This run uses the IHP SG13G2 PDK with a modified .lib file. The gates' delay, capacitance and power values were changed, so the results differ from those of the original IHP SG13G2. The other PDK files (.lef, .gds, wire RC) are unchanged.

**src/rtl/fetch_stage_pkg.sv**
```systemverilog
// fetch_stage_pkg
//  Shared constants, types and helpers for the IF stage of the MIPS core.
//  Holds the reset PC, exception vector, legal instruction-memory window,
//  ExcCode values, the NOP encoding, the next-PC select encoding and the
//  packed IF/ID register layout. The fetch-address legality check lives
//  here so every user applies the same AdEL rule.
package fetch_stage_pkg;

    localparam logic [31:0] PC_RESET   = 32'h0000_3000;
    localparam logic [31:0] EXC_VECTOR = 32'h0000_4180;
    localparam logic [31:0] IMEM_BASE  = 32'h0000_3000;
    localparam logic [31:0] IMEM_LIMIT = 32'h0000_6FFC;
    localparam logic [31:0] PC_STEP    = 32'h0000_0004;

    localparam logic [4:0]  EXC_NONE   = 5'd0;
    localparam logic [4:0]  EXC_ADEL   = 5'd4;

    localparam logic [31:0] NOP_WORD   = 32'h0000_0000;

    // Next-PC source, listed from highest to lowest priority.
    typedef enum logic [2:0] {
        PC_SEL_RESET    = 3'd0,
        PC_SEL_EXC      = 3'd1,
        PC_SEL_ERET     = 3'd2,
        PC_SEL_HOLD     = 3'd3,
        PC_SEL_REDIRECT = 3'd4,
        PC_SEL_SEQ      = 3'd5
    } pc_sel_e;

    // IF/ID pipeline register contents.
    typedef struct packed {
        logic [31:0] instr;
        logic [31:0] pc;
        logic        bd;
        logic [4:0]  exccode;
        logic        valid;
    } ifid_t;

    // A fetch is legal when word aligned and inside the instruction window.
    function automatic logic fetch_addr_legal(input logic [31:0] addr);
        return (addr[1:0] == 2'b00) && (addr >= IMEM_BASE) && (addr <= IMEM_LIMIT);
    endfunction

endpackage

```
**src/rtl/fetch_stage_if.sv**
```systemverilog
// fetch_stage_if
//  Instruction-memory bus between the fetch stage and instruction memory.
//  The read is combinational: imem_rdata is valid in the same cycle that
//  imem_addr is presented.
//  Signals:
//   imem_addr   32  fetch address (driven by the fetch stage)
//   imem_rdata  32  instruction word at imem_addr (driven by memory)
//  Modports:
//   master  fetch stage side
//   slave   memory side
interface fetch_stage_if;

    logic [31:0] imem_addr;
    logic [31:0] imem_rdata;

    modport master (
        output imem_addr,
        input  imem_rdata
    );

    modport slave (
        input  imem_addr,
        output imem_rdata
    );

endinterface

```
**src/rtl/fetch_stage_pc_reg.sv**
```systemverilog
// fetch_pc_reg
//  Program counter register plus the next-PC priority mux of the IF stage.
//  Priority on each rising edge:
//   reset > exc_req > eret_req > stall > redirect > pc+4
//  Ports:
//   clk          in   1   clock
//   reset        in   1   synchronous active-high reset
//   stall        in   1   hold PC
//   redirect     in   1   taken branch/jump resolved in ID
//   redirect_pc  in   32  branch/jump target
//   exc_req      in   1   exception/interrupt entry
//   eret_req     in   1   eret return
//   epc          in   32  eret return target
//   pc           out  32  current PC (registered)
module fetch_pc_reg
    import fetch_stage_pkg::*;
(
    input  logic        clk,
    input  logic        reset,
    input  logic        stall,
    input  logic        redirect,
    input  logic [31:0] redirect_pc,
    input  logic        exc_req,
    input  logic        eret_req,
    input  logic [31:0] epc,
    output logic [31:0] pc
);

    pc_sel_e     pc_sel_s;
    logic [31:0] next_pc_s;
    logic [31:0] pc_r;

    // Resolve which source drives the next PC; a redirect during stall is
    // deliberately dropped because ID re-asserts it after the stall.
    always_comb begin
        pc_sel_s = PC_SEL_SEQ;
        if (reset) begin
            pc_sel_s = PC_SEL_RESET;
        end else if (exc_req) begin
            pc_sel_s = PC_SEL_EXC;
        end else if (eret_req) begin
            pc_sel_s = PC_SEL_ERET;
        end else if (stall) begin
            pc_sel_s = PC_SEL_HOLD;
        end else if (redirect) begin
            pc_sel_s = PC_SEL_REDIRECT;
        end else begin
            pc_sel_s = PC_SEL_SEQ;
        end
    end

    // Next-PC data mux; sequential fetch wraps at 32 bits.
    always_comb begin
        next_pc_s = PC_RESET;
        case (pc_sel_s)
            PC_SEL_RESET:    next_pc_s = PC_RESET;
            PC_SEL_EXC:      next_pc_s = EXC_VECTOR;
            PC_SEL_ERET:     next_pc_s = epc;
            PC_SEL_HOLD:     next_pc_s = pc_r;
            PC_SEL_REDIRECT: next_pc_s = redirect_pc;
            PC_SEL_SEQ:      next_pc_s = pc_r + PC_STEP;
            default:         next_pc_s = PC_RESET;
        endcase
    end

    // PC register with synchronous reset.
    always_ff @(posedge clk) begin
        if (reset) begin
            pc_r <= PC_RESET;
        end else begin
            pc_r <= next_pc_s;
        end
    end

    assign pc = pc_r;

endmodule

```
**src/rtl/fetch_stage.sv**
```systemverilog
// fetch_stage
//  IF stage of the pipelined MIPS core. Holds the PC (fetch_pc_reg),
//  presents it to instruction memory, checks the fetch address for AdEL
//  and loads the IF/ID register. Branches/jumps have one delay slot, so a
//  redirect still loads the instruction currently being fetched.
//  Ports:
//   clk           in   1   clock
//   reset         in   1   synchronous active-high reset
//   stall         in   1   hold PC and IF/ID
//   redirect      in   1   ID resolved taken branch/jump
//   redirect_pc   in   32  redirect target
//   id_is_branch  in   1   instruction in ID is a branch/jump
//   exc_req       in   1   exception/interrupt entry this cycle
//   eret_req      in   1   eret committed this cycle
//   epc           in   32  eret return target
//   imem          if      instruction memory bus (master)
//   pc            out  32  current IF PC
//   id_instr      out  32  IF/ID instruction
//   id_pc         out  32  IF/ID PC
//   id_bd         out  1   IF/ID instruction is in a delay slot
//   id_exccode    out  5   IF/ID pending ExcCode, 0 = none
//   id_valid      out  1   IF/ID holds a real instruction
module fetch_stage
    import fetch_stage_pkg::*;
(
    input  logic                  clk,
    input  logic                  reset,
    input  logic                  stall,
    input  logic                  redirect,
    input  logic [31:0]           redirect_pc,
    input  logic                  id_is_branch,
    input  logic                  exc_req,
    input  logic                  eret_req,
    input  logic [31:0]           epc,
    fetch_stage_if.master         imem,
    output logic [31:0]           pc,
    output logic [31:0]           id_instr,
    output logic [31:0]           id_pc,
    output logic                  id_bd,
    output logic [4:0]            id_exccode,
    output logic                  id_valid
);

    logic [31:0] pc_s;
    logic        fetch_ok_s;
    ifid_t       ifid_load_s;
    ifid_t       ifid_r;

    fetch_pc_reg u_pc_reg (
        .clk         (clk),
        .reset       (reset),
        .stall       (stall),
        .redirect    (redirect),
        .redirect_pc (redirect_pc),
        .exc_req     (exc_req),
        .eret_req    (eret_req),
        .epc         (epc),
        .pc          (pc_s)
    );

    assign imem.imem_addr = pc_s;
    assign fetch_ok_s     = fetch_addr_legal(pc_s);

    // Build the IF/ID value for a normal load; an illegal fetch becomes a
    // valid NOP carrying AdEL so the bad PC reaches CP0 in order.
    always_comb begin
        ifid_load_s       = '0;
        ifid_load_s.pc    = pc_s;
        ifid_load_s.bd    = id_is_branch;
        ifid_load_s.valid = 1'b1;
        if (fetch_ok_s) begin
            ifid_load_s.instr   = imem.imem_rdata;
            ifid_load_s.exccode = EXC_NONE;
        end else begin
            ifid_load_s.instr   = NOP_WORD;
            ifid_load_s.exccode = EXC_ADEL;
        end
    end

    // IF/ID register: exception/eret flush beats stall, stall holds.
    always_ff @(posedge clk) begin
        if (reset) begin
            ifid_r <= '0;
        end else if (exc_req || eret_req) begin
            ifid_r <= '0;
        end else if (stall) begin
            ifid_r <= ifid_r;
        end else begin
            ifid_r <= ifid_load_s;
        end
    end

    assign pc         = pc_s;
    assign id_instr   = ifid_r.instr;
    assign id_pc      = ifid_r.pc;
    assign id_bd      = ifid_r.bd;
    assign id_exccode = ifid_r.exccode;
    assign id_valid   = ifid_r.valid;

endmodule

```
**src/flat_wrapper.sv**
```systemverilog
// flat-port wrapper written by rule: the top's interface ports become plain ports
module fetch_stage_flat import fetch_stage_pkg::*;
  (clk, reset, stall, redirect, redirect_pc, id_is_branch, exc_req, eret_req, epc, pc, id_instr, id_pc, id_bd, id_exccode, id_valid, imem_imem_addr, imem_imem_rdata);
  fetch_stage_if imem_i ();
  input  logic clk;
  input  logic reset;
  input  logic stall;
  input  logic redirect;
  input  logic [31:0] redirect_pc;
  input  logic id_is_branch;
  input  logic exc_req;
  input  logic eret_req;
  input  logic [31:0] epc;
  output logic [31:0] pc;
  output logic [31:0] id_instr;
  output logic [31:0] id_pc;
  output logic id_bd;
  output logic [4:0] id_exccode;
  output logic id_valid;
  output wire logic [$bits(imem_i.imem_addr)-1:0] imem_imem_addr;
  input wire logic [$bits(imem_i.imem_rdata)-1:0] imem_imem_rdata;
  assign imem_imem_addr = imem_i.imem_addr;
  assign imem_i.imem_rdata = imem_imem_rdata;
  fetch_stage u_core (.clk(clk), .reset(reset), .stall(stall), .redirect(redirect), .redirect_pc(redirect_pc), .id_is_branch(id_is_branch), .exc_req(exc_req), .eret_req(eret_req), .epc(epc), .imem(imem_i), .pc(pc), .id_instr(id_instr), .id_pc(id_pc), .id_bd(id_bd), .id_exccode(id_exccode), .id_valid(id_valid));
endmodule
```
**config.mk**
```make
export PLATFORM = ihp-sg13g2
export DESIGN_NAME = fetch_stage_flat
export DESIGN_NICKNAME = d
export VERILOG_FILES = /design/src/rtl/fetch_stage_pkg.sv /design/src/rtl/fetch_stage_if.sv /design/src/rtl/fetch_stage_pc_reg.sv /design/src/rtl/fetch_stage.sv /design/src/flat_wrapper.sv
export SDC_FILE = /design/constraint.sdc
export NUM_CORES = 1
export LEC_CHECK = 0
export ABC_AREA = 1
export BUFFER_PORTS_ARGS = -buffer_cell sg13g2_buf_2
export CAP_MARGIN = 10
export CORE_ASPECT_RATIO = 0.8
export CORE_MARGIN = 35
export CORE_UTILIZATION = 45
export CTS_CLUSTER_SIZE = 7
export DETAILED_ROUTE_END_ITERATION = 6
export HOLD_SLACK_MARGIN = 0.05
export LIB_FILES = /design/modified/sg13g2_stdcell_typ_1p20V_25C.lib
export PLACE_DENSITY = 0.84
export REMOVE_ABC_BUFFERS = 1
export SLEW_MARGIN = 0
export SYNTH_ARGS = -nofsm -noshare
export SYNTH_HDL_FRONTEND = slang
export SYNTH_SLANG_ARGS = --single-unit
```
**constraint.sdc**
```tcl
create_clock -name clk -period 3.5 [get_ports clk]
set_clock_uncertainty 0.1 [all_clocks]
set_input_delay 0.35 -clock clk [delete_from_list [all_inputs] [get_ports clk]]
set_output_delay 0.35 -clock clk [all_outputs]
set_load 0.01 [all_outputs]
```
**ihp-sg13g2_excerpts/config.mk**
```make
# Some lines of ihp-sg13g2/config.mk
# The design's config.mk overrides what is set with ?=.
export DONT_USE_CELLS += \
sg13g2_lgcp_1 \
sg13g2_sighold \
sg13g2_slgcp_1 \
sg13g2_dfrbp_2
export IO_PLACER_V ?= Metal2
export IO_PLACER_H ?= Metal3
export CORE_MARGIN ?= 17.5
export PLACE_DENSITY ?= 0.65
export MIN_ROUTING_LAYER    ?= Metal2
export MAX_ROUTING_LAYER    ?= Metal5
```
**ihp-sg13g2_excerpts/tech.lef**
```lef
# Some lines of ihp-sg13g2/lef/sg13g2_tech.lef
LAYER Metal1
  TYPE ROUTING ;
  DIRECTION HORIZONTAL ;
  PITCH 0.42 ;
  WIDTH 0.16 ;
END Metal1
LAYER Metal2
  TYPE ROUTING ;
  DIRECTION VERTICAL ;
  PITCH 0.48 ;
  WIDTH 0.20 ;
END Metal2
LAYER Metal3
  TYPE ROUTING ;
  DIRECTION HORIZONTAL ;
  PITCH 0.42 ;
  WIDTH 0.20 ;
END Metal3
LAYER Metal4
  TYPE ROUTING ;
  DIRECTION VERTICAL ;
  PITCH 0.48 ;
  WIDTH 0.20 ;
END Metal4
LAYER Metal5
  TYPE ROUTING ;
  DIRECTION HORIZONTAL ;
  PITCH 0.42 ;
  WIDTH 0.20 ;
END Metal5
# Some lines of ihp-sg13g2/lef/sg13g2_stdcell.lef
SITE CoreSite
  CLASS CORE ;
  SIZE 0.48 BY 3.78 ;
END CoreSite
```
**ihp-sg13g2_excerpts/setRC.tcl**
```tcl
# Some lines of ihp-sg13g2/setRC.tcl
# Resistance in kohm and capacitance in pF, per um of wire. Final timing uses extracted values instead.
set_layer_rc -layer Metal2 -resistance 2.53519E-03 -capacitance 1.69121E-04
set_layer_rc -layer Metal3 -resistance 1.54329E-03 -capacitance 1.82832E-04
set_layer_rc -layer Metal4 -resistance 6.31424E-04 -capacitance 1.66454E-04
set_layer_rc -layer Metal5 -resistance 6.84051E-04 -capacitance 8.57431E-05
set_wire_rc -signal -resistance 2.07259E-03 -capacitance 1.73072E-04
set_wire_rc -clock -resistance 2.48603E-03 -capacitance 1.44812E-04
```
**ihp-sg13g2_excerpts/modified/cells.lib**
```liberty
/* modified .lib (not the original values) */
/* An excerpt, not the whole library; the values are the modified ones that the flow read. Cells:
   for some kinds of gate, the type with the most instances after synthesis of the first run. It
   also covers part of the worst setup path after synthesis of the first run. Some of that path's
   arcs have their delay table, with only the index points near the path's slews and loads. The
   other tables are samples, cut to their first index points. Other cells, attributes and tables are
   omitted. */
/* /design/modified/sg13g2_stdcell_typ_1p20V_25C.lib (modified) */
library (sg13g2_stdcell_typ_1p20V_25C) {
  delay_model : table_lookup;
  capacitive_load_unit (1,pf);
  leakage_power_unit : "1pW";
  time_unit : "1ns";
  voltage_unit : "1V";
  input_threshold_pct_fall : 50;
  input_threshold_pct_rise : 50;
  nom_voltage : 1.2;
  output_threshold_pct_fall : 50;
  output_threshold_pct_rise : 50;
  slew_lower_threshold_pct_fall : 20;
  slew_lower_threshold_pct_rise : 20;
  slew_upper_threshold_pct_fall : 80;
  slew_upper_threshold_pct_rise : 80;
  power_lut_template (POWER_7x7ds1) {
    variable_1 : input_transition_time;
    variable_2 : total_output_net_capacitance;
  }
  lu_table_template (TIMING_DELAY_7x7ds1) {
    variable_1 : input_net_transition;
    variable_2 : total_output_net_capacitance;
  }
  power_lut_template (passive_POWER_7x1ds1) {
    variable_1 : input_transition_time;
  }
  cell (sg13g2_a21oi_1) {
    area : 9.072;
    pin (Y) {
      direction : "output";
      function : "!((A1*A2)+B1)";
      timing () {
        related_pin : "A1";
        timing_sense : negative_unate;
        timing_type : combinational;
        cell_rise (TIMING_DELAY_7x7ds1) {
          index_1 ("0.0186, 0.0966, 0.174");
          index_2 ("0.001, 0.0234");
          values ( \
            "0.0511321, 0.194786", \
            "0.0791861, 0.230167", \
            "0.0945429, 0.259913" \
          );
        }
      }
    }
    pin (A1) {
      direction : "input";
      capacitance : 0.00241114;
      rise_capacitance : 0.00238874;
      fall_capacitance : 0.00243354;
    }
    pin (A2) {
      direction : "input";
      capacitance : 0.00243959;
      rise_capacitance : 0.00247666;
      fall_capacitance : 0.00240253;
    }
    pin (B1) {
      direction : "input";
      capacitance : 0.00230263;
      rise_capacitance : 0.00235904;
      fall_capacitance : 0.00224623;
    }
  }
  cell (sg13g2_a22oi_1) {
    area : 10.8486;
    cell_leakage_power : 199.966;
    pin (Y) {
      direction : "output";
      function : "!((A1*A2)+(B1*B2))";
    }
    pin (A1) {
      direction : "input";
      capacitance : 0.00248289;
      rise_capacitance : 0.00246446;
      fall_capacitance : 0.00250132;
    }
    pin (A2) {
      direction : "input";
      capacitance : 0.00247655;
      rise_capacitance : 0.00251765;
      fall_capacitance : 0.00243546;
    }
    pin (B1) {
      direction : "input";
      capacitance : 0.0024303;
      rise_capacitance : 0.00254004;
      fall_capacitance : 0.00232056;
    }
    pin (B2) {
      direction : "input";
      capacitance : 0.00241231;
      rise_capacitance : 0.00246303;
      fall_capacitance : 0.0023616;
    }
  }
  cell (sg13g2_buf_1) {
    area : 7.2576;
    cell_leakage_power : 204.086;
    pin (X) {
      direction : "output";
      function : "A";
      timing () {
        related_pin : "A";
        timing_sense : positive_unate;
        timing_type : combinational;
        cell_rise (TIMING_DELAY_7x7ds1) {
          index_1 ("0.0186, 0.0966, 0.174");
          index_2 ("0.001, 0.0234");
          values ( \
            "0.0775334, 0.179891", \
            "0.12944, 0.232796", \
            "0.161909, 0.266415" \
          );
        }
      }
      internal_power () {
        related_pin : "A";
        rise_power (POWER_7x7ds1) {
          index_1 ("0.0186, 0.0966");
          index_2 ("0.001, 0.0234");
          values ( \
            "0.00411438, 0.00440958", \
            "0.003919, 0.00416096" \
          );
        }
      }
    }
    pin (A) {
      direction : "input";
      capacitance : 0.00262553;
      rise_capacitance : 0.00265957;
      fall_capacitance : 0.0025915;
    }
  }
  cell (sg13g2_dfrbpq_1) {
    area : 48.9888;
    cell_leakage_power : 1087.4;
    pin (Q) {
      direction : "output";
      function : "IQ";
      timing () {
        related_pin : "CLK";
        timing_sense : non_unate;
        timing_type : rising_edge;
        cell_rise (TIMING_DELAY_7x7ds1) {
          index_1 ("0.0186, 0.0966");
          index_2 ("0.001, 0.0234");
          values ( \
            "0.207895, 0.294669", \
            "0.257864, 0.345404" \
          );
        }
      }
    }
    pin (CLK) {
      direction : "input";
      capacitance : 0.00216035;
      rise_capacitance : 0.00231609;
      fall_capacitance : 0.00197865;
      internal_power () {
        rise_power (passive_POWER_7x1ds1) {
          index_1 ("0.0186, 0.0966, 0.174");
          values ( \
            "0.00817463, 0.00788877, 0.00790831" \
          );
        }
      }
    }
    pin (D) {
      direction : "input";
      capacitance : 0.0011073;
      rise_capacitance : 0.00109943;
      fall_capacitance : 0.00111518;
    }
    pin (RESET_B) {
      direction : "input";
      capacitance : 0.00396759;
      rise_capacitance : 0.00397534;
      fall_capacitance : 0.00396114;
    }
    ff (IQ,IQN) {
      clear : "RESET_B'";
      clocked_on : "CLK";
      next_state : "D";
    }
  }
  cell (sg13g2_inv_1) {
    area : 5.4432;
    cell_leakage_power : 134.827;
    pin (Y) {
      direction : "output";
      function : "!(A)";
      internal_power () {
        related_pin : "A";
        rise_power (POWER_7x7ds1) {
          index_1 ("0.0186, 0.0966");
          index_2 ("0.001, 0.0234");
          values ( \
            "0.00124506, 0.00160107", \
            "0.00124469, 0.0014029" \
          );
        }
      }
    }
    pin (A) {
      direction : "input";
      capacitance : 0.0029248;
      rise_capacitance : 0.00297758;
      fall_capacitance : 0.00287202;
    }
  }
  cell (sg13g2_inv_2) {
    area : 7.2576;
    pin (Y) {
      direction : "output";
      function : "!(A)";
      timing () {
        related_pin : "A";
        timing_sense : negative_unate;
        timing_type : combinational;
        cell_fall (TIMING_DELAY_7x7ds1) {
          index_1 ("0.174, 0.3294, 0.6408");
          index_2 ("0.001, 0.0468");
          values ( \
            "0.0515546, 0.181428", \
            "0.0647194, 0.242251", \
            "0.0825557, 0.332136" \
          );
        }
      }
    }
    pin (A) {
      direction : "input";
      capacitance : 0.00578838;
      rise_capacitance : 0.00589193;
      fall_capacitance : 0.00568482;
    }
  }
  cell (sg13g2_nand2_1) {
    area : 7.2576;
    cell_leakage_power : 101.557;
    pin (Y) {
      direction : "output";
      function : "!(A*B)";
    }
    pin (A) {
      direction : "input";
      capacitance : 0.0032611;
      rise_capacitance : 0.00330823;
      fall_capacitance : 0.00321397;
    }
    pin (B) {
      direction : "input";
      capacitance : 0.00336528;
      rise_capacitance : 0.00349851;
      fall_capacitance : 0.00323203;
    }
  }
  cell (sg13g2_nand2_2) {
    area : 10.8864;
    pin (Y) {
      direction : "output";
      function : "!(A*B)";
      timing () {
        related_pin : "A";
        timing_sense : negative_unate;
        timing_type : combinational;
        cell_fall (TIMING_DELAY_7x7ds1) {
          index_1 ("0.0186, 0.0966, 0.174, 0.3294");
          index_2 ("0.001, 0.0468");
          values ( \
            "0.055518, 0.256974", \
            "0.0973284, 0.33977", \
            "0.120919, 0.411686", \
            "0.152671, 0.524834" \
          );
        }
      }
    }
    pin (A) {
      direction : "input";
      capacitance : 0.00631853;
      rise_capacitance : 0.00642317;
      fall_capacitance : 0.0062139;
    }
    pin (B) {
      direction : "input";
      capacitance : 0.00645584;
      rise_capacitance : 0.00672611;
      fall_capacitance : 0.00618556;
    }
  }
  cell (sg13g2_nor2_1) {
    area : 7.2576;
    cell_leakage_power : 140.97;
    pin (Y) {
      direction : "output";
      function : "!(A+B)";
    }
    pin (A) {
      direction : "input";
      capacitance : 0.00273661;
      rise_capacitance : 0.00271096;
      fall_capacitance : 0.00276226;
    }
    pin (B) {
      direction : "input";
      capacitance : 0.00262715;
      rise_capacitance : 0.00269349;
      fall_capacitance : 0.00256081;
    }
  }
  cell (sg13g2_nor2_2) {
    area : 10.8864;
    pin (Y) {
      direction : "output";
      function : "!(A+B)";
      timing () {
        related_pin : "B";
        timing_sense : negative_unate;
        timing_type : combinational;
        cell_rise (TIMING_DELAY_7x7ds1) {
          index_1 ("0.0966, 0.174");
          index_2 ("0.001, 0.0234, 0.039");
          values ( \
            "0.075314, 0.194533, 0.26269", \
            "0.0907332, 0.235955, 0.31014" \
          );
        }
      }
    }
    pin (A) {
      direction : "input";
      capacitance : 0.00522299;
      rise_capacitance : 0.00518184;
      fall_capacitance : 0.00526414;
    }
    pin (B) {
      direction : "input";
      capacitance : 0.00504389;
      rise_capacitance : 0.00517601;
      fall_capacitance : 0.00491176;
    }
  }
  cell (sg13g2_o21ai_1) {
    area : 9.072;
    cell_leakage_power : 191.226;
    pin (Y) {
      direction : "output";
      function : "!((A1+A2)*B1)";
      timing () {
        related_pin : "A2";
        timing_sense : negative_unate;
        timing_type : combinational;
        cell_fall (TIMING_DELAY_7x7ds1) {
          index_1 ("0.0186, 0.0966");
          index_2 ("0.001, 0.0234, 0.039");
          values ( \
            "0.0408953, 0.13902, 0.205774", \
            "0.0650682, 0.175491, 0.243107" \
          );
        }
      }
    }
    pin (A1) {
      direction : "input";
      capacitance : 0.00323669;
      rise_capacitance : 0.00332561;
      fall_capacitance : 0.00314776;
    }
    pin (A2) {
      direction : "input";
      capacitance : 0.00320698;
      rise_capacitance : 0.00338644;
      fall_capacitance : 0.00302751;
    }
    pin (B1) {
      direction : "input";
      capacitance : 0.00308124;
      rise_capacitance : 0.00316764;
      fall_capacitance : 0.00299485;
    }
  }
  cell (sg13g2_tiehi) {
    area : 7.2576;
    cell_leakage_power : 71.4213;
    pin (L_HI) {
      direction : "output";
      function : "1";
    }
  }
}
```
(results with the modified .lib)
# Word level (Yosys, flattened, before mapping)
# Cells that the tools add are included.
# W data, S select, Z words.
[op_classes] muxes=8 addsub=1 n_lt_le_gt_ge=2 eq_ne=5 reduce_logical=5
[ops] cell="$pmux W32 S5" n=1
[ops] cell="$add A32 B3 Y32 const B" n=1
[ops] cell="$ge A32 B14 Y1 const B" n=1
[ops] cell="$le A32 B15 Y1 const B" n=1
[ops] cell="$mux W32" n=1
[ops] cell="$mux W3" n=5
[ops] cell="$eq A3 B2 Y1 const B" n=2
[ops] cell="$eq A3 B3 Y1 const B" n=2
[ops] cell="$eq A3 B1 Y1 const B" n=1
[ops] cell="$logic_and A1 B1 Y1" n=2
[ops] cell="$logic_not A2 Y1" n=1
[ops] cell="$reduce_or A2 Y1" n=1
[ops] cell="$logic_or A1 B1 Y1" n=1
[ops] cell="$mux W1" n=1
[totals] ff_bits=103 in_bits=103 elab_cells=27

# Depth between registers and ports, before layout
# Gate-level depths: netlist of the first run.
[depth] ltp_word=7 mapped_depth=20 ltp_nobuf=20

# Modules after synthesis
# Synthesis of the first run repeated with hierarchy kept, for this count alone.
[unflattened] cells_unflattened=706 hier_area_um2=10260.0
[by_module_without_submodules] mod="fetch_stage" n_inst=1 area_each_um2=6381.2 cells_each=419
[by_module_without_submodules] mod="fetch_pc_reg" n_inst=1 area_each_um2=3878.7 cells_each=287

# Worst setup path after synthesis of the first run
# No wires, ideal clock.
[synth_timing] path_kind="reg2reg" start="reg u_core.u_pc_reg.pc_r[2], in the netlist u_core.u_pc_reg.pc[2]" end="reg u_core.u_pc_reg.pc_r[29], in the netlist u_core.u_pc_reg.pc[29]" slack_ps=183 setup_ps=165 arrival_time_ps=3052 required_time_ps=3235 path_stages_with_launch=19 path_buffers=0 cell_sequence="dfrbpq_1 nand2_2 nor4_2 inv_2 nor4_2 inv_2 nor4_2 inv_2 nor4_2 inv_2 nor4_2 nand2_2 nor4_2 nand2_2 nor2_2 nand2_2 nor2_1 o21ai_1 a21oi_1"
[synth_between] elab_chain_len=2
[synth_lines] element="start: declaration" line_no="fetch_stage_pc_reg.sv:31" rtl="logic [31:0] pc_r;"
[synth_lines] element="start signal: assignment" line_no="fetch_stage_pc_reg.sv:71" rtl="pc_r <= next_pc_s;"
[synth_lines] element="$add A32 B3 Y32" line_no="fetch_stage_pc_reg.sv:61" rtl="PC_SEL_SEQ: next_pc_s = pc_r + PC_STEP;"
[synth_lines] element="$pmux W32 S5" line_no="fetch_stage_pc_reg.sv:55" rtl="case (pc_sel_s)"
# Every way passes these cells.
# A chain may end at the register's enable or synchronous reset.

# Final worst setup path of the first run
[layout_timing] start="reg u_core.u_pc_reg.pc_r[3], in the netlist u_core.u_pc_reg.pc[3]" end="reg u_core.u_pc_reg.pc_r[30], in the netlist u_core.u_pc_reg.pc[30]"
# Same word-level chain as after synthesis.

# Cells and area after synthesis of the first run, for the excerpt's cell types
[synth_cell_usage] cell="inv_1" n=120 total_area_um2=653.2
[synth_cell_usage] cell="buf_1" n=102 total_area_um2=740.3
[synth_cell_usage] cell="dfrbpq_1" n=99 total_area_um2=4849.9
[synth_cell_usage] cell="nor2_1" n=77 total_area_um2=558.8
[synth_cell_usage] cell="o21ai_1" n=65 total_area_um2=589.7
[synth_cell_usage] cell="a22oi_1" n=37 total_area_um2=401.4
[synth_cell_usage] cell="a21oi_1" n=20 total_area_um2=181.4
[synth_cell_usage] cell="nand2_1" n=7 total_area_um2=50.8
[synth_cell_usage] cell="inv_2" n=6 total_area_um2=43.5
[synth_cell_usage] cell="nand2_2" n=4 total_area_um2=43.5
[synth_cell_usage] cell="nor2_2" n=2 total_area_um2=21.8
[synth_cell_usage] cell="tiehi" n=1 total_area_um2=7.3
[synth_cell_usage] cell="types not in the excerpt (9)" n=147 total_area_um2=1553.1
[synth_cell_usage] cell="total" n=687 total_area_um2=9694.8

# Slew, load and delay along the worst setup path after synthesis of the first run
# No wires, ideal clock.
[synth_launch] path_kind="reg2reg" launch_clk_at_ns=0.0000
[synth_arcs] cell="dfrbpq_1" pins="CLK -> Q" edges="rise -> rise" in_slew_ns=0.0000 output_load_pF=0.0201 cell_delay_ns=0.2700 t_out_ns=0.2700
[synth_arcs] cell="nand2_2" pins="A -> Y" edges="rise -> fall" in_slew_ns=0.1205 output_load_pF=0.0128 cell_delay_ns=0.1709 t_out_ns=0.4408
[synth_arcs] cell="nor4_2" pins="D -> Y" edges="fall -> rise" in_slew_ns=0.1324 output_load_pF=0.0113 cell_delay_ns=0.2311 t_out_ns=0.6719
[synth_arcs] cell="inv_2" pins="A -> Y" edges="rise -> fall" in_slew_ns=0.2420 output_load_pF=0.0099 cell_delay_ns=0.0866 t_out_ns=0.7586
[synth_arcs] cell="nor4_2" pins="D -> Y" edges="fall -> rise" in_slew_ns=0.0655 output_load_pF=0.0113 cell_delay_ns=0.2036 t_out_ns=0.9622
[synth_arcs] cell="inv_2" pins="A -> Y" edges="rise -> fall" in_slew_ns=0.2316 output_load_pF=0.0074 cell_delay_ns=0.0770 t_out_ns=1.0392
[synth_arcs] cell="nor4_2" pins="D -> Y" edges="fall -> rise" in_slew_ns=0.0583 output_load_pF=0.0113 cell_delay_ns=0.2000 t_out_ns=1.2391
[synth_arcs] cell="inv_2" pins="A -> Y" edges="rise -> fall" in_slew_ns=0.2435 output_load_pF=0.0099 cell_delay_ns=0.0869 t_out_ns=1.3260
[synth_arcs] cell="nor4_2" pins="D -> Y" edges="fall -> rise" in_slew_ns=0.0658 output_load_pF=0.0113 cell_delay_ns=0.2037 t_out_ns=1.5297
[synth_arcs] cell="inv_2" pins="A -> Y" edges="rise -> fall" in_slew_ns=0.2316 output_load_pF=0.0099 cell_delay_ns=0.0852 t_out_ns=1.6149
[synth_arcs] cell="nor4_2" pins="D -> Y" edges="fall -> rise" in_slew_ns=0.0640 output_load_pF=0.0118 cell_delay_ns=0.2076 t_out_ns=1.8225
[synth_arcs] cell="nand2_2" pins="A -> Y" edges="rise -> fall" in_slew_ns=0.2380 output_load_pF=0.0077 cell_delay_ns=0.1813 t_out_ns=2.0038
[synth_arcs] cell="nor4_2" pins="D -> Y" edges="fall -> rise" in_slew_ns=0.1384 output_load_pF=0.0118 cell_delay_ns=0.2382 t_out_ns=2.2420
[synth_arcs] cell="nand2_2" pins="A -> Y" edges="rise -> fall" in_slew_ns=0.2492 output_load_pF=0.0102 cell_delay_ns=0.2030 t_out_ns=2.4450
[synth_arcs] cell="nor2_2" pins="B -> Y" edges="fall -> rise" in_slew_ns=0.1564 output_load_pF=0.0184 cell_delay_ns=0.1955 t_out_ns=2.6405
[synth_arcs] cell="nand2_2" pins="A -> Y" edges="rise -> fall" in_slew_ns=0.1663 output_load_pF=0.0082 cell_delay_ns=0.1638 t_out_ns=2.8043
[synth_arcs] cell="nor2_1" pins="B -> Y" edges="fall -> rise" in_slew_ns=0.1223 output_load_pF=0.0034 cell_delay_ns=0.1148 t_out_ns=2.9191
[synth_arcs] cell="o21ai_1" pins="A2 -> Y" edges="rise -> fall" in_slew_ns=0.0960 output_load_pF=0.0024 cell_delay_ns=0.0720 t_out_ns=2.9910
[synth_arcs] cell="a21oi_1" pins="A1 -> Y" edges="fall -> rise" in_slew_ns=0.0443 output_load_pF=0.0011 cell_delay_ns=0.0610 t_out_ns=3.0520
[synth_capture] arrival_time_ns=3.0520 required_time_ns=3.2347 slack_ns=0.1826

(results with the modified .lib)
==> results of run 1 <==
-- state kept, by name (all words and copies together) (netlist names) --
register	count
u_core.id_pc	32
u_core.id_exccode	1
u_core.id_bd	1
u_core.id_valid	1
u_core.u_pc_reg.pc	32
u_core.id_instr	32
-- logic make-up (layout without fill, tap and decap cells) --
kind of cell | after synthesis | in the layout | share of synthesized area
DFF | 99 | 99 | 0.5003
other | 2 | 103 | 0.001497
AOI/OAI and AO/OA | 144 | 144 | 0.1539
buffers and inverters | 228 | 538 | 0.1482
and+or+nand+nor | 214 | 214 | 0.1961
-- final cells by class --
cell class / count / area share
Clock buffer: 30 / 0.05867
Inverter: 126 / 0.04883
Multi-Input combinational cell: 358 / 0.2409
Sequential cell: 99 / 0.3375
Tie cell: 103 / 0.05198
Timing Repair Buffer: 382 / 0.2622
-- stage by stage --
step / setup TNS, ps / cell area (um^2) / hold slack [ps] / utilization
floorplan: -82540 / 9689 / 284.9 / -
detailed placement: -132.2 / 12260 / 273.3 / 0.6006
CTS: -26.65 / 14310 / 50.24 / 0.7008
global route: -3558 / 14380 / 52.43 / 0.7043
global placement: 0 / 12260 / 266.4 / 0.6006
finish: -1404 / 14380 / 14.64 / 0.7043
-- worst max-delay path by stage --
stage	slack (ps)	to
after floorplan	-1880	u_core.u_pc_reg.pc[5]
after global placement	110	u_core.u_pc_reg.pc[29]
after detailed placement	-40	u_core.u_pc_reg.pc[29]
after CTS	-10	u_core.u_pc_reg.pc[26]
after global routing	-510	u_core.u_pc_reg.pc[28]
final	-260	u_core.u_pc_reg.pc[30]
-- repair_timing --
action,in CTS,in global routing
hold buffers,61,4
setup buffers,27,6
resized for setup,3,17
endpoints found under the hold margin,40,4
pin swaps,1,3
endpoints found under the setup margin,5,24
-- power groups by stage --
stage                     Sequential (W)  Clock [W]  Combinational (W)
after detailed placement         0.00118          0           0.000167
after global routing             0.00116   0.000934           0.000229
after global placement           0.00118          0           0.000163
final                            0.00116   0.000875           0.000209
after floorplan                  0.00118          0          0.0000640
after CTS                        0.00116   0.000892           0.000199
-- placed cells by master (no fill, tap or decap) --
cell type,synthesis,routed
buf_2,0,235
inv_1,120,117
tiehi,1,99
buf_1,102,97
dfrbpq_1,99,97
nor2b_1,76,76
nor2_1,77,72
o21ai_1,65,65
dlygate4sd3_1,0,63
a22oi_1,37,37
nor3_1,27,24
a221oi_1,22,22
a21oi_1,20,16
buf_16,0,16
inv_2,6,9
nor2_2,2,7
nor4_1,7,7
nand2_2,4,6
nor4_2,6,6
nand2_1,7,5
a21oi_2,0,4
tielo,1,4
nand4_1,3,3
nand3_1,3,3
nor3_2,0,3
nor2b_2,2,2
dfrbpq_2,0,2
buf_8,0,1
-- layer usage --
layer   vias to the layer above  track usage  part of all wire
Metal5                        -            0           0.00095
Metal2                     2661       0.2218              0.52
Metal1                     2940            -                 -
Metal4                        4     0.002588             0.052
Metal3                      256       0.1373              0.43
-- critical path, stage by stage, from the launching register on --
cell      delay, ps
dfrbpq_2        270
nand2_2         140
nor4_2          320
inv_2           100
nor4_2          240
inv_2            90
nor4_2          280
inv_2           100
nor4_2          220
inv_2           100
nor4_2          210
nand2_2         210
nor4_2          260
nand2_2         230
buf_1           180
nor4_1          230
nor2_1          160
a21oi_2         110
nor2b_2          60
==> metrics, run 1 <==
status=finished with violations; violated checks=max-fanout violations, negative setup slack; Area contributors post-synth=dfrbpq_1 (50%), buf_1 (7.6%), nor2b_1 (7.1%); sequential element share of the synthesized area=0.5003; H-Tree Depth=4; final critical path time including I/O delays and setup=3761 ps; number of fill cells=926; Tcrit/Tclk final=1.075; Detail Route Antenna Nets=0; CTS root buf=buf_8; RSZ-0062 raised after global routing=true; crit end category=register; P_int=0.001772 W; Row Count=33; R2R setup slack=-260 ps; final WL=32.61 mm; crit start category=register; Hold Crit Endpoint=u_core.u_pc_reg.pc[19]; vias=5861; nets@finish=1190; Well Taps=0; r2r worst-path depth=18; syn_area_per_cell=14.11 um^2; Least-Margin Pin Slew=422.0 ps; most instantiated cells after synthesis=inv_1 (120), buf_1 (102), dfrbpq_1 (99); Cells after Synth=687; clock power share=0.390; Slew Limit Headroom=0.8317; CP required=3780 ps; Iter 0 DRT Violations=530; max cap viols=0; Die W=234.1 um; RR Startpoint=u_core.u_pc_reg.pc[3]; library cells used by synthesis=21; Yosys Warn Count=1; layout cell share with drive strength beyond 1=0.2650; routed wl Metal4=1.699 mm; min-delay src=redirect_pc[19]; pre-CTS WS=-41.29 ps; area occupied by multi-input gates=3464 um^2; Clock transition at path regs=50 ps; Reg power frac=0.517; Metal2 wire length=16.99 mm; Final Hold Fails=0; gr usage total=0.08800; worst vdd ir=7.006 mV; Initial Util=0.4749; clock sinks=99; post-synth top area share=0.5003; port bufs=233; Num CTS Buffers=17; Slew Limit Fails=0; overall power=0.002244 W; Register Area=4854 um^2; Post-route DRC=0; synthesized area=9696 um^2; Die Ht=201.3 um; NetSw=0.0004720 W; Core Area=20420 um^2; initial antenna violation count=0; Syn-to-layout area delta=48.32%; WL Metal3=13.88 mm; ant diodes=0; critical path arrival=4040 ps; switch share=0.2103; final setup vio count=7; Pwr per Cell Area=156.1 nW/um^2; global placement routability congestion=0.6148; most frequent cell after synthesis=inv_1; Hold Path Stages=3; Min-Delay Path Class=input pin to register; IO Pins=238; Leakage Power=734.1 nW; wire per inst=29.70 um; Placed Instances=982; Yosys reg bits=99; largest net degree at the start of global routing=17; Clock Latency Late Sink=530 ps; vias in the first global route=5879; Worst R2R End=u_core.u_pc_reg.pc[30]; grt ovf=0; critical path class=register to register; commonest register cell after synthesis=dfrbpq_1; post-DP HPWL=25.41 mm; DRT Pass-1 Iters=4; crit-path max FO=3; non-filler cells, final=1098; Worst Setup SP=u_core.u_pc_reg.pc[3]; CTS tree=built; Combinational Power Share=0.093; setup ws final=-260.9 ps; Fmax=265.9 MHz; Clock Tree Buf Depth=2; first-pass GRT wire length=45.48 mm; Die ar.=47130 um^2; max-fanout violation count=1; leading area contributor after synthesis=dfrbpq_1; drt via density=5.338
(Power assumes the default switching activity.)
==> inputs of run 2 (changes only) <==
--- a/config.mk
+++ b/config.mk
@@ -10,7 +10,7 @@
 export CAP_MARGIN = 10
 export CORE_ASPECT_RATIO = 0.8
 export CORE_MARGIN = 35
-export CORE_UTILIZATION = 45
+export CORE_UTILIZATION = 46
 export CTS_CLUSTER_SIZE = 7
 export DETAILED_ROUTE_END_ITERATION = 6
 export HOLD_SLACK_MARGIN = 0.05
@@ -20,4 +20,5 @@
 export SLEW_MARGIN = 0
 export SYNTH_ARGS = -nofsm -noshare
 export SYNTH_HDL_FRONTEND = slang
+export SYNTH_HIERARCHICAL = 1
 export SYNTH_SLANG_ARGS = --single-unit
(results with the modified .lib)
==> run 2 against run 1 <==
Critical path type unchanged; critical endpoint is now u_core/u_pc_reg/pc[31]; via count down 1.4%; combinational power up 3%; highest routed layer is now Metal4; the flow still finishes with violations (max-fanout violations, negative setup slack); count of clock-buffer cells in the layout did not move; critical path depth up 1; synthesized cell count up 2.8%; power is 0.51% higher.
==> metrics, run 2 <==
status=finished with violations; violated checks=max-fanout violations, negative setup slack; DRT Pass-1 Iters=5 (+1); most instantiated cells after synthesis=nor2b_1 (139), o21ai_1 (104), dfrbpq_1 (99); area occupied by multi-input gates=4275 um^2 (+23%); most frequent cells in the layout=buf_2 (236), nor2b_1 (139), o21ai_1 (104); R2R setup slack=-250 ps (about the same); gr usage total=0.08392 (-0.004082); Well Taps=0 (unchanged); Die W=237.0 um (+1.2%); final critical path time including I/O delays and setup=3750 ps (-10.71 ps); Core Area=21410 um^2 (+4.8%); Worst Path Buf+Inv=6 (+1); Row Count=34 (+3.0%); wire per inst=28.53 um (-3.9%); largest net degree at the start of global routing=17 (unchanged); CP Cell Sequence=nand2_2 -> nor4_2 -> inv_2 -> nor4_2 -> inv_2 -> nor4_2 -> inv_2 -> nor4_2 -> inv_2 -> nor4_2 -> inv_2 -> nor4_2 -> inv_2 -> nor4_2 -> nand2_2 -> nor4_1 -> a21oi_1 -> a21oi_2 -> nor2b_2; number of stages on the worst setup path=19 (+1); Min-Delay Path Class=input pin to register; fraction of Metal4 tracks used by global routing=0 (-0.002588); RR Startpoint=u_core/u_pc_reg/pc[3]; final WL=31.78 mm (-2.5%); layout cell share with drive strength beyond 1=0.2980 (+0.03300); Clock Latency Late Sink=530 ps (about the same); WL Metal3=14.91 mm (+7.4%); Compound-Gate Fraction of Synth Area=0.1464 (-0.007501); worst vdd ir=6.278 mV (-10%); Leakage Power=778.5 nW (+6.0%); Post-route DRC=0 (unchanged); Slew Limit Headroom=0.8332 (+0.001471); Die ar.=48240 um^2 (+2.4%); Cells after Synth=706 (+2.8%); Post-DP Area=12970 um^2 (+5.8%); number of fill cells=1044 (+13%); leading area contributor after synthesis=dfrbpq_1; Pwr per Cell Area=155.4 nW/um^2 (-0.43%); critical path arrival=4030 ps (about the same); Iter 0 DRT Violations=383 (-28%); fraction of synthesized area in multiplexers=0 (unchanged); first-pass GRT wire length=44.46 mm (-2.2%); Placed Instances=1036 (+5.5%); Least-Margin Pin Slew=418.3 ps (-3.688 ps); Clock transition at path regs=50 ps (about the same); CP required=3780 ps (about the same); Slew Limit Fails=0 (unchanged); grt ovf=0 (unchanged); IO Pins=238 (unchanged); Hold WS=80.16 ps (+65.52 ps); Syn-to-layout area delta=41.49%; post-DP HPWL=25.85 mm (+1.8%); sequential element share of the synthesized area=0.4727 (-0.02756); Num CTS Buffers=17 (unchanged); Yosys Warn Count=5 (+4); crit end category=register; H-Tree Depth=4 (unchanged); Hold Crit Endpoint=u_core/u_pc_reg/pc[10]; Area contributors post-synth=dfrbpq_1 (47%), nor2b_1 (12%), o21ai_1 (9.2%); non-filler cells, final=1114 (+1.5%); Final Hold Fails=0 (unchanged); overall power=0.002256 W (+0.51%); GRT Max-Usage Layer=Metal2; max cap viols=0 (unchanged); vias=5781 (-1.4%); setup ws final=-250.2 ps (+10.71 ps); main combinational cell family by area after synthesis=simple AND/OR/NAND/NOR gates; port bufs=233 (unchanged); syn_area_per_cell=14.53 um^2 (+3.0%); crit-path max FO=3 (unchanged); slowest stage cell, crit path=nor4_1; initial antenna violation count=0 (unchanged); post-synth top area share=0.4727 (-0.02756); commonest non-fill, non-tap cell in the layout=buf_2; CP peak stage delay=380 ps (+60 ps); commonest register cell after synthesis=dfrbpq_1; Fmax=266.7 MHz (+0.29%); Core Util, Final=0.6782 (-0.02618); max-fanout violation count=1 (unchanged); most frequent cell after synthesis=nor2b_1; nets@finish=1206 (+1.3%); CTS root buf=buf_8; Crit path max-delay family=simple AND/OR/NAND/NOR gates; drt via density=5.189 (-2.8%); post-route design area=14520 um^2 (+0.95%); r2r worst-path depth=19 (+1); ant diodes=0 (unchanged); global placement routability congestion=0.6199 (+0.83%); routed wl Metal4=947 um (-44%); Metal2 wire length=15.92 mm (-6.3%); Detail Route Antenna Nets=0 (unchanged); Initial Util=0.4793 (+0.004423); crit start category=register; vias in the first global route=5768 (-1.9%); clock sinks=99 (unchanged); Tcrit/Tclk final=1.071 (-0.003059); critical path class=register to register; CTS tree=built; xor-xnor portion of the synthesized cell area=0.004244 (+0.004244); Hold Path Stages=3 (unchanged); Metal3 Track Usage GR=0.1444 (+0.007038); Yosys reg bits=99 (unchanged); GR Util Metal2=0.1956 (-0.02615); post-synthesis simple-gate area fraction=0.2628 (+0.06665); Worst R2R End=u_core/u_pc_reg/pc[31]; final setup vio count=8 (+1); RSZ-0062 raised after global routing=true; synthesized area=10260 um^2 (+5.8%); Clock Tree Buf Depth=2 (unchanged); cell mode on critical path=nor4_2; min-delay src=redirect_pc[10]; library cells used by synthesis=28 (+33%); Die Ht=203.6 um (+1.1%); Register Area=4854 um^2 (unchanged)
-- run 2: cell count changes in the layout (fill, tap and decap cells not counted), sizes merged, moves of 3 or more --
cell,previous run,this run
nor2b,78,141
o21ai,65,104
inv,126,92
dlygate4sd3,63,33
a22oi,37,12
nor2,79,86
a221oi,22,17
a21oi,20,16
and2,0,4
nand2,11,15
nand4,3,0
xnor2,0,3
-- run 2: cell families (layout without fill, tap and decap cells) --
logic type / after synthesis / after routing
AO/OA/AOI/OAI: 151 / 151
XOR/XNOR: 3 / 3
buffers and inverters: 164 / 472
flip-flops: 99 / 99
other: 3 / 103
AND/OR/NAND/NOR: 286 / 286
-- run 2: timing repair --
item / CTS / global route
gates cloned: 0 / 0
setup buffers: 10 / 7
hold endpoints to repair: 17 / 1
endpoints found under the setup margin: 7 / 11
pin swaps: 0 / 2
hold buffers: 33 / 1
resized for setup: 0 / 16
-- run 2: report_power, final --
group	switching, W	internal, W
sequential	0.0000188	0.00115
clock	0.000336	0.000537
combinational	0.000129	0.0000868
total	0.000484	0.00177
-- run 2: stage by stage --
step                      setup slack [ps]  setup TNS (ps)
after floorplan                     -166.0          -763.7
after global placement               48.83               0
after detailed placement            -92.31          -261.4
after CTS                           -6.794          -6.794
after global routing                -443.3           -3149
final                               -250.2           -1210
-- run 2: worst register-to-register path, stage by stage, from the launching register on --
cell,delay (ps)
dfrbpq_2,270
nand2_2,130
nor4_2,230
inv_2,100
nor4_2,260
inv_2,90
nor4_2,190
inv_2,100
nor4_2,250
inv_2,90
nor4_2,190
inv_2,100
nor4_2,210
inv_2,80
nor4_2,200
nand2_2,210
nor4_1,380
a21oi_1,230
a21oi_2,120
nor2b_2,60
-- run 2: layer usage --
layer,share of wire,vias up
Metal1,-,3018
Metal2,0.50,2592
Metal3,0.47,171
Metal4,0.030,0
Metal5,0,-
-- run 2: worst max path at each step --
| stage | slack [ps] | to | from |
|---|---|---|---|
| CTS | -7 | u_core/u_pc_reg/pc[31] | u_core/u_pc_reg/pc[3] |
| detailed placement | -90 | u_core/u_pc_reg/pc[31] | u_core/u_pc_reg/pc[3] |
| global placement | 50 | u_core/u_pc_reg/pc[30] | u_core/u_pc_reg/pc[3] |
| finish | -250 | u_core/u_pc_reg/pc[31] | u_core/u_pc_reg/pc[3] |
| floorplan | -170 | u_core/u_pc_reg/pc[31] | u_core/u_pc_reg/pc[2] |
| global route | -440 | u_core/u_pc_reg/pc[30] | u_core/u_pc_reg/pc[4] |
-- run 2: cell type report --
class	instances	share of cell area
Timing Repair Buffer	350	0.2256
Multi-Input combinational cell	440	0.2945
Tie cell	103	0.05149
Sequential cell	99	0.3343
Inverter	92	0.03600
Clock buffer	30	0.05812
==> inputs of run 3 (changes only) <==
--- a/config.mk
+++ b/config.mk
@@ -5,12 +5,11 @@
 export SDC_FILE = /design/constraint.sdc
 export NUM_CORES = 1
 export LEC_CHECK = 0
-export ABC_AREA = 1
 export BUFFER_PORTS_ARGS = -buffer_cell sg13g2_buf_2
 export CAP_MARGIN = 10
 export CORE_ASPECT_RATIO = 0.8
 export CORE_MARGIN = 35
-export CORE_UTILIZATION = 46
+export CORE_UTILIZATION = 45
 export CTS_CLUSTER_SIZE = 7
 export DETAILED_ROUTE_END_ITERATION = 6
 export HOLD_SLACK_MARGIN = 0.05
==> constraint.sdc (replaced) <==
create_clock -name clk -period 3.2 [get_ports clk]
set_clock_uncertainty 0.1 [all_clocks]
set_input_delay 0.32 -clock clk [delete_from_list [all_inputs] [get_ports clk]]
set_output_delay 0.32 -clock clk [all_outputs]
set_load 0.01 [all_outputs]
(results with the modified .lib)
==> run 3 against run 2 <==
The run ends with max-fanout violations unresolved; clock power up 11%; die area down 2.2%; sequential share of layout area down 0.23 points; synthesized area down 5.3%; non-clock buffer count up 31; cell area up 0.62%; combinational power up 12%; count of clock-buffer cells in the layout unchanged.
==> metrics, run 3 <==
Setup TNS Final=0 ps (+1210 ps); Post-route DRC=0 (unchanged); Die ar.=47190 um^2 (-2.2%); wire per inst=31.42 um (+10%); final critical path time including I/O delays and setup=2997 ps (-753.5 ps); most frequent cells in the layout=buf_2 (235), dfrbpq_1 (99), tiehi (99); commonest register cell after synthesis=dfrbpq_1; initial antenna violation count=0 (unchanged); R2R setup slack=200 ps (+450 ps); crit-path max FO=8 (+5); Row Count=34 (unchanged); layout cell share with drive strength beyond 1=0.2500 (-0.04803); most frequent cell after synthesis=dfrbpq_1; Post-DP Area=12430 um^2 (-4.2%); RSZ-0062 raised after global routing=false; CTS tree=built; Worst R2R End=u_core/u_pc_reg/pc[31]; Num CTS Buffers=17 (unchanged); vias=6147 (+6.3%); Cells after Synth=625 (-11%); worst vdd ir=4.260 mV (-32%); Detail Route Antenna Nets=0 (unchanged); nets@finish=1152 (-4.5%); Least-Margin Pin Slew=851.2 ps (+432.9 ps); critical path arrival=3230 ps (-800 ps); Min-Delay Path Class=input pin to register; leading area contributor after synthesis=dfrbpq_1; Hold Crit Endpoint=u_core/u_pc_reg/pc[22]; CP required=3430 ps (-350 ps); violated checks=max-fanout violations; min-delay src=epc[22]; Core Area=21100 um^2 (-1.4%); first-pass GRT wire length=46.58 mm (+4.8%); Yosys Warn Count=5 (unchanged); RR Startpoint=u_core/u_pc_reg/pc[14]; r2r worst-path depth=5 (-14); routed wl Metal4=1.449 mm (+53%); Hold Path Stages=3 (unchanged); Pwr per Cell Area=169.6 nW/um^2 (+9.2%); synthesized area=9716 um^2 (-5.3%); sequential element share of the synthesized area=0.4992 (+0.02650); Iter 0 DRT Violations=486 (+27%); CTS root buf=buf_8; Slew Limit Headroom=0.6605 (-0.1726); WL Metal3=14.03 mm (-5.9%); Clock transition at path regs=50 ps (about the same); Fmax=333.7 MHz (+25%); syn_area_per_cell=15.55 um^2 (+7.0%); post-cts sizing count=0 (unchanged); Area contributors post-synth=dfrbpq_1 (50%), nand2_1 (7.2%), a21oi_1 (5.0%); ant diodes=0 (unchanged); clock power share=0.390 (+0.003); global placement routability congestion=0.5807 (-6.3%); Clock Latency Late Sink=530 ps (about the same); post-route design area=14610 um^2 (+0.62%); Reg power frac=0.513 (-0.004); status=finished with violations; Initial Util=0.4605 (-0.01879); crit start category=register; Die Ht=201.4 um (-1.1%); drt via density=5.799 (+12%); max cap viols=0 (unchanged); critical path class=register to register; final setup vio count=0 (-8); max-fanout violation count=1 (unchanged); NetSw=0.0005328 W (+10%); overall power=0.002478 W (+9.9%); H-Tree Depth=4 (unchanged); number of fill cells=976 (-6.5%); crit end category=register; Yosys reg bits=99 (unchanged); port bufs=233 (unchanged); gr usage total=0.08876 (+0.004838); P_int=0.001944 W (+9.8%); Final Hold Fails=0 (unchanged); Die W=234.3 um (-1.1%); Syn-to-layout area delta=50.35%; DRT Pass-1 Iters=5 (unchanged); library cells used by synthesis=36 (+29%); Metal2 wire length=17.83 mm (+12%); vias in the first global route=5927 (+2.8%); Combinational Power Share=0.097 (about the same); Clock Tree Buf Depth=2 (unchanged); Well Taps=0 (unchanged); switch share=0.2150 (+0.0003636); commonest non-fill, non-tap cell in the layout=buf_2; IO Pins=238 (unchanged); clock sinks=99 (unchanged); grt ovf=0 (unchanged); final WL=33.31 mm (+4.8%); post-synth top area share=0.4992 (+0.02650); largest net degree at the start of global routing=17 (unchanged); Leakage Power=756.1 nW (-2.9%); most instantiated cells after synthesis=dfrbpq_1 (99), nand2_1 (97), buf_1 (67); post-DP HPWL=25.78 mm (-0.29%); Tcrit/Tclk final=0.9365 (-0.1350); Slew Limit Fails=0 (unchanged)
-- run 3: logic make-up after synthesis --
| logic type | Yosys count | share of synthesized area |
|---|---|---|
| AND/OR/NAND/NOR | 251 | 0.2333 |
| other | 3 | 0.002241 |
| multiplexers | 1 | 0.001868 |
| AO/OA/AOI/OAI | 167 | 0.1792 |
| XOR/XNOR | 4 | 0.005976 |
| buffers and inverters | 100 | 0.07825 |
| flip-flops | 99 | 0.4992 |
-- run 3: worst max-delay path by stage --
stage | to | cells past startpoint | start | slack, ps
after floorplan | u_core/id_exccode[2] | 4 | u_core/u_pc_reg/pc[20] | -340
after global placement | u_core/u_pc_reg/pc[29] | 5 | u_core/u_pc_reg/pc[4] | 480
after detailed placement | u_core/u_pc_reg/pc[29] | 5 | u_core/u_pc_reg/pc[11] | 230
after CTS | u_core/u_pc_reg/pc[29] | 5 | u_core/u_pc_reg/pc[11] | 200
after global routing | u_core/u_pc_reg/pc[28] | 5 | u_core/u_pc_reg/pc[4] | 50
final | u_core/u_pc_reg/pc[31] | 5 | u_core/u_pc_reg/pc[14] | 200
-- run 3: final cells by class --
class,instances,area [um^2],area share
tie cells,103,747.5,0.05117
inverters,24,132.5,0.009067
repair buffers,381,3950,0.2704
multi-input cells,423,4084,0.2796
clock buffers,30,843.7,0.05776
flip-flops and latches,99,4850,0.3320
-- run 3: metrics by stage --
| step | utilization | setup WS, ps | instances | hold WS (ps) |
|---|---|---|---|---|
| 3_5_place_dp | 0.5890 | 227.9 | 948 | 278.3 |
| 4_1_cts | 0.6909 | 202.0 | 1058 | 50.34 |
| 3_3_place_gp | 0.5890 | 483.5 | 948 | 265.0 |
| 5_1_grt | 0.6924 | 47.85 | 1060 | 60.86 |
| 6_report | 0.6924 | 203.3 | 1060 | 66.23 |
| 2_1_floorplan | - | -343.4 | 649 | 284.9 |
-- run 3: power groups by stage --
stage | clock [W] | sequential [W] | combinational [W]
final | 0.000966 | 0.00127 | 0.000241
after detailed placement | 0 | 0.00129 | 0.000184
after floorplan | 0 | 0.00130 | 0.0000668
after global routing | 0.00102 | 0.00127 | 0.000264
after global placement | 0 | 0.00129 | 0.000181
after CTS | 0.000977 | 0.00127 | 0.000233
-- run 3: worst max-delay path, stage by stage, from the launching register on --
cell and delay (ps):
dfrbpq_1 410, nand4_1 680, nor4_1 680, nand3_1 550, mux2_1 260, a221oi_1 110
-- run 3: what timing repair did --
item | in CTS | in global routing
hold buffers | 80 | 1
setup endpoints to repair | 0 | 3
setup buffers | 0 | 1
endpoints found under the hold margin | 60 | 1
-- run 3: routing by layer --
layer   track usage  part of all wire  vias up
Metal1            -                 -     3005
Metal5            0                 0        -
Metal3       0.1337              0.42      231
Metal4     0.003244             0.044        0
Metal2       0.2293              0.54     2911
